### config.mk
export PLATFORM = asap7
export DESIGN_NAME = pipeline_stall_controller
export DESIGN_NICKNAME = d
export VERILOG_FILES = /design/src/rtl/stall_ctrl_pkg.sv /design/src/rtl/stall_event_counter.sv /design/src/rtl/pipeline_stall_controller.sv
export SDC_FILE = /design/constraint.sdc
export NUM_CORES = 1
export LEC_CHECK = 0
export BUFFER_PORTS_ARGS = -buffer_cell BUFx2_ASAP7_75t_R
export CAP_MARGIN = 20
export CORE_MARGIN = 1.5
export CORE_UTILIZATION = 42
export CORNER = WC
export CTS_BUF_LIST = BUFx8_ASAP7_75t_R
export CTS_CLUSTER_SIZE = 40
export DETAILED_ROUTE_END_ITERATION = 16
export HOLD_SLACK_MARGIN = 8.0
export PLACE_DENSITY = 0.8
export SETUP_SLACK_MARGIN = 50.0
export SYNTH_ARGS = -nofsm -noshare
export SYNTH_HDL_FRONTEND = slang
export SYNTH_SLANG_ARGS = --single-unit
### constraint.sdc
# times in ps, capacitances in fF
create_clock -name clk -period 420 [get_ports clk]
set_input_delay 84 -clock clk [delete_from_list [all_inputs] [get_ports clk]]
set_output_delay 84 -clock clk [all_outputs]
set_load 2 [all_outputs]
### src/rtl/stall_ctrl_pkg.sv
// Shared types and constants for the pipeline stall controller.
// The perf counters sized here are only built when STALL_COUNTERS_EN is defined.
package stall_ctrl_pkg;

  typedef enum logic [1:0] {
    RUN      = 2'd0,
    MEM_WAIT = 2'd1,
    FLUSH    = 2'd2
  } state_t;

  localparam int WAIT_CNT_W = 8;
  localparam int HAZ_RUN_W  = 4;
  localparam int FLUSH_W    = 3;
  localparam int PERF_CNT_W = 32;

  // Control word loaded into ID-EXE on a bubble: every control bit cleared.
  localparam logic [15:0] NOP_CTRL = 16'h0000;

endpackage

### src/rtl/stall_event_counter.sv
// Event counter with enable and clear; sat=1 holds at all-ones, sat=0 wraps.
module stall_event_counter #(
  parameter int W = 8
) (
  input  logic         clk,
  input  logic         rst_n,
  input  logic         clr,
  input  logic         en,
  input  logic         sat,
  output logic [W-1:0] cnt
);

  logic [W-1:0] cnt_q, cnt_d;

  always_comb begin
    cnt_d = cnt_q;
    if (clr) begin
      cnt_d = '0;
    end else if (en && !(sat && (&cnt_q))) begin
      cnt_d = cnt_q + W'(1);
    end
  end

  always_ff @(posedge clk or negedge rst_n) begin
    if (!rst_n) cnt_q <= '0;
    else        cnt_q <= cnt_d;
  end

  assign cnt = cnt_q;

endmodule

### src/rtl/pipeline_stall_controller.sv
// Per-stage freeze/flush/bubble control with memory timeout and hazard watchdog.
// Perf counters are built only when STALL_COUNTERS_EN is defined.
//   state    | meaning
//   RUN      | normal issue; branch flush and hazard stall evaluated
//   MEM_WAIT | MEM stage waiting on SRAM; everything frozen
//   FLUSH    | extra IF-ID flush cycles after a taken branch
module pipeline_stall_controller
  import stall_ctrl_pkg::*;
#(
  parameter int FLUSH_CYCLES   = 1,
  parameter int MEM_TIMEOUT    = 64,
  parameter int MAX_HAZARD_RUN = 3
) (
  input  logic        clk,
  input  logic        rst_n,
  input  logic        hazard_detected,
  input  logic        branch_taken,
  input  logic        mem_req,
  input  logic        mem_ready,
  output logic        freeze_if,
  output logic        flush_if,
  output logic        bubble_id,
  output logic        freeze_all,
  output logic        mem_timeout,
  output logic        hazard_deadlock,
  output logic [31:0] hazard_stall_cnt,
  output logic [31:0] mem_stall_cnt,
  output logic [31:0] flush_cnt
);

  localparam logic [FLUSH_W-1:0] FLUSH_RELOAD = FLUSH_W'(FLUSH_CYCLES - 1);

  state_t                 state_q, state_d;
  logic [FLUSH_W-1:0]     flush_left_q, flush_left_d;
  logic                   mem_timeout_q, mem_timeout_d;
  logic                   deadlock_q, deadlock_d;
  logic [WAIT_CNT_W-1:0]  wait_cnt;
  logic [HAZ_RUN_W-1:0]   hazard_run;
  logic                   mem_wait, run_rules;
  logic                   frz_all, frz_if, fl_if, bub_id;
  logic                   hz_stall, hz_clr, br_acc;

  always_comb begin
    state_d      = state_q;
    flush_left_d = flush_left_q;
    mem_wait     = mem_req & ~mem_ready;
    run_rules    = 1'b0;
    frz_all      = 1'b0;
    frz_if       = 1'b0;
    fl_if        = 1'b0;
    bub_id       = 1'b0;
    hz_stall     = 1'b0;
    hz_clr       = 1'b0;
    br_acc       = 1'b0;

    case (state_q)
      RUN: begin
        if (mem_wait) begin
          frz_all = 1'b1;
          state_d = MEM_WAIT;
        end else begin
          run_rules = 1'b1;
        end
      end
      MEM_WAIT: begin
        if (!mem_ready) begin
          frz_all = 1'b1;
        end else begin
          state_d   = RUN;
          run_rules = 1'b1;
        end
      end
      FLUSH: begin
        // A memory wait suspends the flush; the remaining count resumes after.
        if (mem_wait) begin
          frz_all = 1'b1;
        end else begin
          fl_if  = 1'b1;
          bub_id = 1'b1;
          if (branch_taken) begin
            br_acc       = 1'b1;
            flush_left_d = FLUSH_RELOAD;
            state_d      = (FLUSH_CYCLES > 1) ? FLUSH : RUN;
          end else if (flush_left_q <= FLUSH_W'(1)) begin
            flush_left_d = '0;
            state_d      = RUN;
          end else begin
            flush_left_d = flush_left_q - FLUSH_W'(1);
          end
        end
      end
      default: state_d = RUN;
    endcase

    if (run_rules) begin
      if (branch_taken) begin
        fl_if  = 1'b1;
        bub_id = 1'b1;
        br_acc = 1'b1;
        hz_clr = 1'b1;
        if (FLUSH_CYCLES > 1) begin
          state_d      = FLUSH;
          flush_left_d = FLUSH_RELOAD;
        end else begin
          state_d      = RUN;
          flush_left_d = '0;
        end
      end else if (hazard_detected) begin
        frz_if   = 1'b1;
        bub_id   = 1'b1;
        hz_stall = 1'b1;
      end else begin
        hz_clr = 1'b1;
      end
    end

    // Flags latch on the cycle the counter is about to reach its limit.
    mem_timeout_d = mem_timeout_q |
                    (frz_all && (wait_cnt == WAIT_CNT_W'(MEM_TIMEOUT - 1)));
    deadlock_d    = deadlock_q |
                    (hz_stall && (hazard_run == HAZ_RUN_W'(MAX_HAZARD_RUN - 1)));
  end

  always_ff @(posedge clk or negedge rst_n) begin
    if (!rst_n) begin
      state_q       <= RUN;
      flush_left_q  <= '0;
      mem_timeout_q <= 1'b0;
      deadlock_q    <= 1'b0;
    end else begin
      state_q       <= state_d;
      flush_left_q  <= flush_left_d;
      mem_timeout_q <= mem_timeout_d;
      deadlock_q    <= deadlock_d;
    end
  end

  stall_event_counter #(.W(WAIT_CNT_W)) u_wait_cnt (
    .clk(clk), .rst_n(rst_n), .clr(~frz_all), .en(frz_all), .sat(1'b1), .cnt(wait_cnt)
  );

  stall_event_counter #(.W(HAZ_RUN_W)) u_hazard_run (
    .clk(clk), .rst_n(rst_n), .clr(hz_clr), .en(hz_stall), .sat(1'b1), .cnt(hazard_run)
  );

  // Reset gates the Mealy outputs so they drop the instant rst_n falls.
  assign freeze_all      = rst_n & frz_all;
  assign freeze_if       = rst_n & frz_if;
  assign flush_if        = rst_n & fl_if;
  assign bubble_id       = rst_n & bub_id;
  assign mem_timeout     = mem_timeout_q;
  assign hazard_deadlock = deadlock_q;

`ifdef STALL_COUNTERS_EN
  stall_event_counter #(.W(PERF_CNT_W)) u_hazard_stall_cnt (
    .clk(clk), .rst_n(rst_n), .clr(1'b0), .en(frz_if), .sat(1'b0), .cnt(hazard_stall_cnt)
  );
  stall_event_counter #(.W(PERF_CNT_W)) u_mem_stall_cnt (
    .clk(clk), .rst_n(rst_n), .clr(1'b0), .en(frz_all), .sat(1'b0), .cnt(mem_stall_cnt)
  );
  stall_event_counter #(.W(PERF_CNT_W)) u_flush_cnt (
    .clk(clk), .rst_n(rst_n), .clr(1'b0), .en(br_acc), .sat(1'b0), .cnt(flush_cnt)
  );
`else
  assign hazard_stall_cnt = '0;
  assign mem_stall_cnt    = '0;
  assign flush_cnt        = '0;
`endif

endmodule

==> flow_summary.toml, run 1 <==
[final_layout]
instances_no_fill = 301
finalNetCount = 256
drive_gt1_share_pct = 21.69
stdcell_area_um2 = 24.23
syn_to_final_growth_pct = 6.881
diodes = 0

[place]
hpwl_um = 379.4
finalWeightedCongestion = 0.4944
io_buffers = 11
postPlaceCellArea_um2 = 23.12
placed_cells = 291
pre_cts_slack_ps = 37.42

[yosys]
synth_compound_area_share_pct = 14.79
async_flop_share_pct = 100.0
synth-xor-area-share_pct = 0
synthSimpleGateAreaFrac_pct = 17.11
netlist_top_cells_area = "BUFx2 (33%), DFFASRHQNx1 (32%), NAND2x1 (3.1%)"
ys_ff_latch = 19
synthAdderAreaFrac_pct = 0
synth-seq-area-share_pct = 31.77
syn_area_um2 = 22.67
syn_inst = 208
ys_warn_count = 1
yosysTopAreaCell = "BUFx2"
yosysMostFrequentCell = "BUFx2"
syn_area_per_cell_um2 = 0.1090
netlist_top_cells_count = "BUFx2 (102), DFFASRHQNx1 (19), INVx1 (13)"
synth_top_area_share_pct = 32.80
synth_comb_area_leader = "buffers and inverters"
ys_types = 25
synth_flop_cell = "DFFASRHQNx1"

[worst_setup_path]
critical_path_class = "reg -> out"
critPathBufInv = 2
worstPathArrival_ps = 351
cp.required_ps = 336
crit_slowest_cell = "DFFASRHQNx1"
path_max_fanout = 3
end_kind = "output port"
crit_path_max_incr_delay_ps = 107
cp_cell_sequence = "INVx4 -> OA211x2 -> AO21x1 -> AO21x1 -> BUFx3"
cp_common_cell = "AO21x1"
critical_path.top_delay_family = "compound AO/OA/AOI/OAI gates"
startpoint_type = "register"

[die]
fp.dieH_um = 10.35
num_rows = 26
coreArea_um2 = 51.18
die_x_um = 10.35
ios = 108
initial_core_util_pct = 44.30
die_area_um2 = 107.1

[timing]
rsz0062_at_grt = "yes"
finalCritPeriodShare_pct = 103.6
finalClockSkew_ps = 2.315
finalCriticalPeriod_ps = 435.0
setup_tns_ps = -43.12
setup_viol = 4
tightest_slew_ps = 78.17
fin_ws_ps = -15.03
drv_slew = 0
hold_ws_ps = 23.41
relSlewSlack_pct = 75.57
final-hold-violation-count = 0
fmax_mhz = 2299

[grt]
track_usage_pct = 4.725
overflow = 0
use_m3_pct = 7.703
top_usage_layer = "M2"
grt_max_degree = 14
grt_util_m4_pct = 3.882
first_global_vias = 1361
use_m2_pct = 8.554
grt_pass1_wl_um = 671

[detailed_routing]
firstDrtPassIters = 3
vias = 1418
totalWireLength_um = 428
wl_per_cell_um = 1.422
ant_nets = 0
avgViaCountPerCell = 4.711
drtIter0Drc = 38
drcViolationCount = 0

[power_and_ir_drop]
p_leak_nw = 198.6
power_per_cell_area_nw_per_um2 = 3624
peakVddDrop_uv = 1092

[clock_network]
clock_path_buffers = 2
clk_pin_slew_worst_paths_ps = 21
cts_buffers = 3
cts_root_buf = "BUFx8"
cts-htree-levels = 1
clock-sinks = 19
clk_latency_ps = 63
cts_tree = "built"

[run_status]
violations = "negative setup slack"
status = "complete, but fails checks"

[job]
maxCapViolations = 0

[min_path]
hp-class = "in -> async"
==> area by class of cell <==
type | count | area, um2
inverter | 13 | 0.6124
fill | 310 | 26.94
sequential | 19 | 7.203
multi-input combinational | 71 | 7.232
timing repair buffer | 27 | 2.070
clock buffer | 3 | 0.5249
tie | 115 | 5.030
clock inverter | 1 | 0.04374
tap | 52 | 1.516
==> state kept, by name (all words and copies together), names as in the netlist <==
register / count
flush_left_q: 3
hazard_deadlock: 1
mem_timeout: 1
state_q: 2
u_hazard_run.cnt: 4
u_wait_cnt.cnt: 8
==> cell families after synthesis <==
logic type / after synthesis
simple gates: 42
flops: 19
compound gates: 29
other cells: 2
buf+inv: 116
==> timing repair <==
item                       in CTS  in global routing
setup endpoints to repair       5                  5
setup buffers                   3                  3
resized for setup               3                  1
cloned                          0                  0
hold buffers                    0                  0
==> power by group <==
part	total [W]	internal, W	switching, W	leakage, nW
Combinational	0.0000257	0.00000719	0.0000184	151
Clock	0.0000323	0.0000193	0.0000129	10.3
Sequential	0.0000298	0.0000287	0.00000107	37.4
==> stage by stage <==
| stage | power [W] | util, % |
|---|---|---|
| final | 0.00008782 | 47.35 |
| after global placement | 0.00005489 | 45.19 |
| after CTS | 0.00008783 | 46.89 |
| after detailed placement | 0.00005506 | 45.19 |
| after global routing | 0.00009191 | 47.35 |
| after floorplan | 0.00006129 | - |
==> layout by cell type, fill, tap and decap left out <==
master / netlist / routed
TIEHIx1: 1 / 19
BUFx8: 0 / 3
AND4x1: 4 / 4
TIELOx1: 1 / 96
BUFx6f: 1 / 1
AOI21x1: 1 / 1
OAI21x1: 4 / 4
AO22x1: 1 / 1
OR2x6: 1 / 1
NOR2x1: 7 / 7
DFFASRHQNx1: 19 / 19
OAI22x1: 1 / 1
AOI211x1: 2 / 2
OA22x2: 3 / 3
NAND2x1: 8 / 8
AND3x1: 5 / 5
INVx4: 0 / 1
BUFx2: 102 / 24
AO21x1: 7 / 7
OR5x2: 1 / 1
AND2x2: 7 / 7
OA211x2: 5 / 5
OR3x1: 7 / 7
BUFx3: 0 / 2
OA21x2: 5 / 5
OR4x1: 1 / 1
OR2x2: 1 / 1
INVx1: 13 / 13
==> path summary, 6_finish.rpt <==
kind / from / to / slack (ps) / cells past startpoint
min in group clk: branch_taken / flush_left_q[2] / 67 / 3
setup reg to reg: u_wait_cnt.cnt[3] / u_wait_cnt.cnt[6] / 55 / 4
max in group asynchronous: rst_n / hazard_deadlock / 315 / 2
hold / removal: rst_n / u_wait_cnt.cnt[4] / 23 / 1
setup / recovery: state_q[1] / bubble_id / -15 / 5
hold reg to reg: mem_timeout / mem_timeout / 82 / 1
==> routing by layer <==
metal / routed length (um) / up-vias
M1: - / 538
M2: 133 / 675
M3: 171 / 144
M4: 67 / 61
M5: 56 / 0
M6: 0 / 0
M7: 0 / -
(Power assumes the default switching activity.)
==> run 2, diff against run 1 <==
SETUP_SLACK_MARGIN = 20.0   (was 50.0)
==> flow_summary.toml, run 2 (synthesis gave the netlist of run 1 again) <==
[worst_setup_path]
cp.required_ps = 336
ff2ff_path_depth = 4
startpoint = "state_q[0]"
critPathBufInv = 1
worstPathArrival_ps = 345
end_kind = "output port"
worstSetupEndpoint = "bubble_id"
critical_path.top_delay_family = "compound AO/OA/AOI/OAI gates"
path_max_fanout = 4
critical_path_class = "reg -> out"
worst-path-stages = 4
startpoint_type = "register"
cp_cell_sequence = "OA211x2 -> AO21x1 -> AO21x1 -> BUFx3"
reg2reg_from = "u_wait_cnt.cnt[4]"
crit_slowest_cell = "DFFASRHQNx1"
timing.rr.end = "u_wait_cnt.cnt[6]"
cp_common_cell = "AO21x1"
crit_path_max_incr_delay_ps = 104
r2r_slack_ps = 48

[timing]
finalCriticalPeriod_ps = 429.1
fmax_mhz = 2331
fin_ws_ps = -9.091
setup_tns_ps = -19.26
drv_slew = 0
hold_ws_ps = 20.50
final-hold-violation-count = 0
relSlewSlack_pct = 75.53
setup_viol = 3
finalCritPeriodShare_pct = 102.2
finalClockSkew_ps = 2.467
tightest_slew_ps = 78.31
rsz0062_at_grt = "yes"

[place]
finalWeightedCongestion = 0.4900
pre_cts_slack_ps = 17.27
hpwl_um = 383.7
placed_cells = 289
io_buffers = 11

[clock_network]
clock_path_buffers = 2
cts-hold-fix-buffers = 0
cts_tree = "built"
cts-htree-levels = 1
clock-sinks = 19
cts_root_buf = "BUFx8"
clk_pin_slew_worst_paths_ps = 23
cts_buffers = 3
clk_latency_ps = 63

[run_status]
status = "complete, but fails checks"
violations = "negative setup slack"

[final_layout]
largest_reg_flops = 8
drive_gt1_share_pct = 22.27
layout_commonest_cell = "TIELOx1"
syn_to_final_growth_pct = 7.202
finalNetCount = 254
diodes = 0
fillers = 309
final_util_pct = 47.49
instances_no_fill = 299
final_cell_mix = "TIELOx1 (96), DFFASRHQNx1 (19), TIEHIx1 (19)"

[detailed_routing]
avgViaCountPerCell = 4.826
drtIter0Drc = 14
firstDrtPassIters = 2
drcViolationCount = 0
ant_nets = 0
dr_wl_m4_um = 73
totalWireLength_um = 437
route.m3.wl_um = 186
vias = 1443
wl_per_cell_um = 1.462
routedLengthm2_um = 131

[grt]
first_global_vias = 1423
grt_max_degree = 13
track_usage_pct = 4.933
grt_pass1_wl_um = 704
overflow = 0

[die]
die_x_um = 10.35
num_rows = 26
die_area_um2 = 107.1
fp.dieH_um = 10.35
initial_core_util_pct = 44.30
coreArea_um2 = 51.18
ios = 108

[power_and_ir_drop]
peakVddDrop_uv = 1584
power_per_cell_area_nw_per_um2 = 3723
p_leak_nw = 203.1

[min_path]
hp-class = "in -> async"

[job]
maxCapViolations = 0
==> run 2: cell types whose count changed in the layout (fill, tap and decap cells not counted) <==
cell,change
AND3x1,-1
AND3x2,+1
AO21x1,-1
AO21x2,+1
BUFx2,-6
BUFx3,+2
BUFx6f,+2
INVx1,-1
INVx2,+1
==> run 2: power by group <==
group | switching (W) | internal (W)
clock | 0.0000145 | 0.0000200
sequential | 0.00000111 | 0.0000287
combinational | 0.0000185 | 0.00000748
==> run 2: metrics by stage <==
step	power [W]	cell area [um2]
after floorplan	0.00006128	27.70
after global placement	0.00005457	22.95
after detailed placement	0.00005483	22.95
after CTS	0.00009023	24.25
after global routing	0.00009419	24.30
final	0.00009049	24.30
==> run 2: metal layers <==
metal	vias up	part of all wire (%)	global-route usage, %
M7	-	0	0
M3	140	43	8.556
M4	59	17	4.140
M1	534	-	-
M6	0	0	0
M5	0	11	3.133
M2	710	30	8.784
==> run 2: worst min-delay path by stage <==
stage	from	to	cells past startpoint	slack (ps)
floorplan	rst_n	flush_left_q[0]	0	56
global placement	mem_timeout	mem_timeout	1	80
detailed placement	mem_timeout	mem_timeout	1	82
CTS	rst_n	u_hazard_run.cnt[1]	1	20
global route	rst_n	u_hazard_run.cnt[1]	1	20
finish	rst_n	u_hazard_run.cnt[1]	1	20
==> run 2: worst reg2reg max path, stage by stage (launching register included) <==
cell         delay, ps
DFFASRHQNx1        110
OR5x2              108
OR2x6               52
OR3x1               44
OA211x2             53
==> run 2: layout make-up <==
cell class | count | area [um2] | area share (%)
tie | 115 | 5.030 | 20.70
clock inverter | 1 | 0.08748 | 0.3599
sequential | 19 | 7.203 | 29.63
timing repair buffer | 25 | 2.100 | 8.638
clock buffer | 3 | 0.5249 | 2.160
inverter | 13 | 0.5832 | 2.400
tap | 52 | 1.516 | 6.239
multi-input combinational | 71 | 7.261 | 29.87
==> run 2: timing repair <==
action | CTS | global route
gates cloned | 0 | 0
pin swaps | 3 | 2
setup buffers | 6 | 0
resized for setup | 10 | 3
setup endpoints to repair | 4 | 4
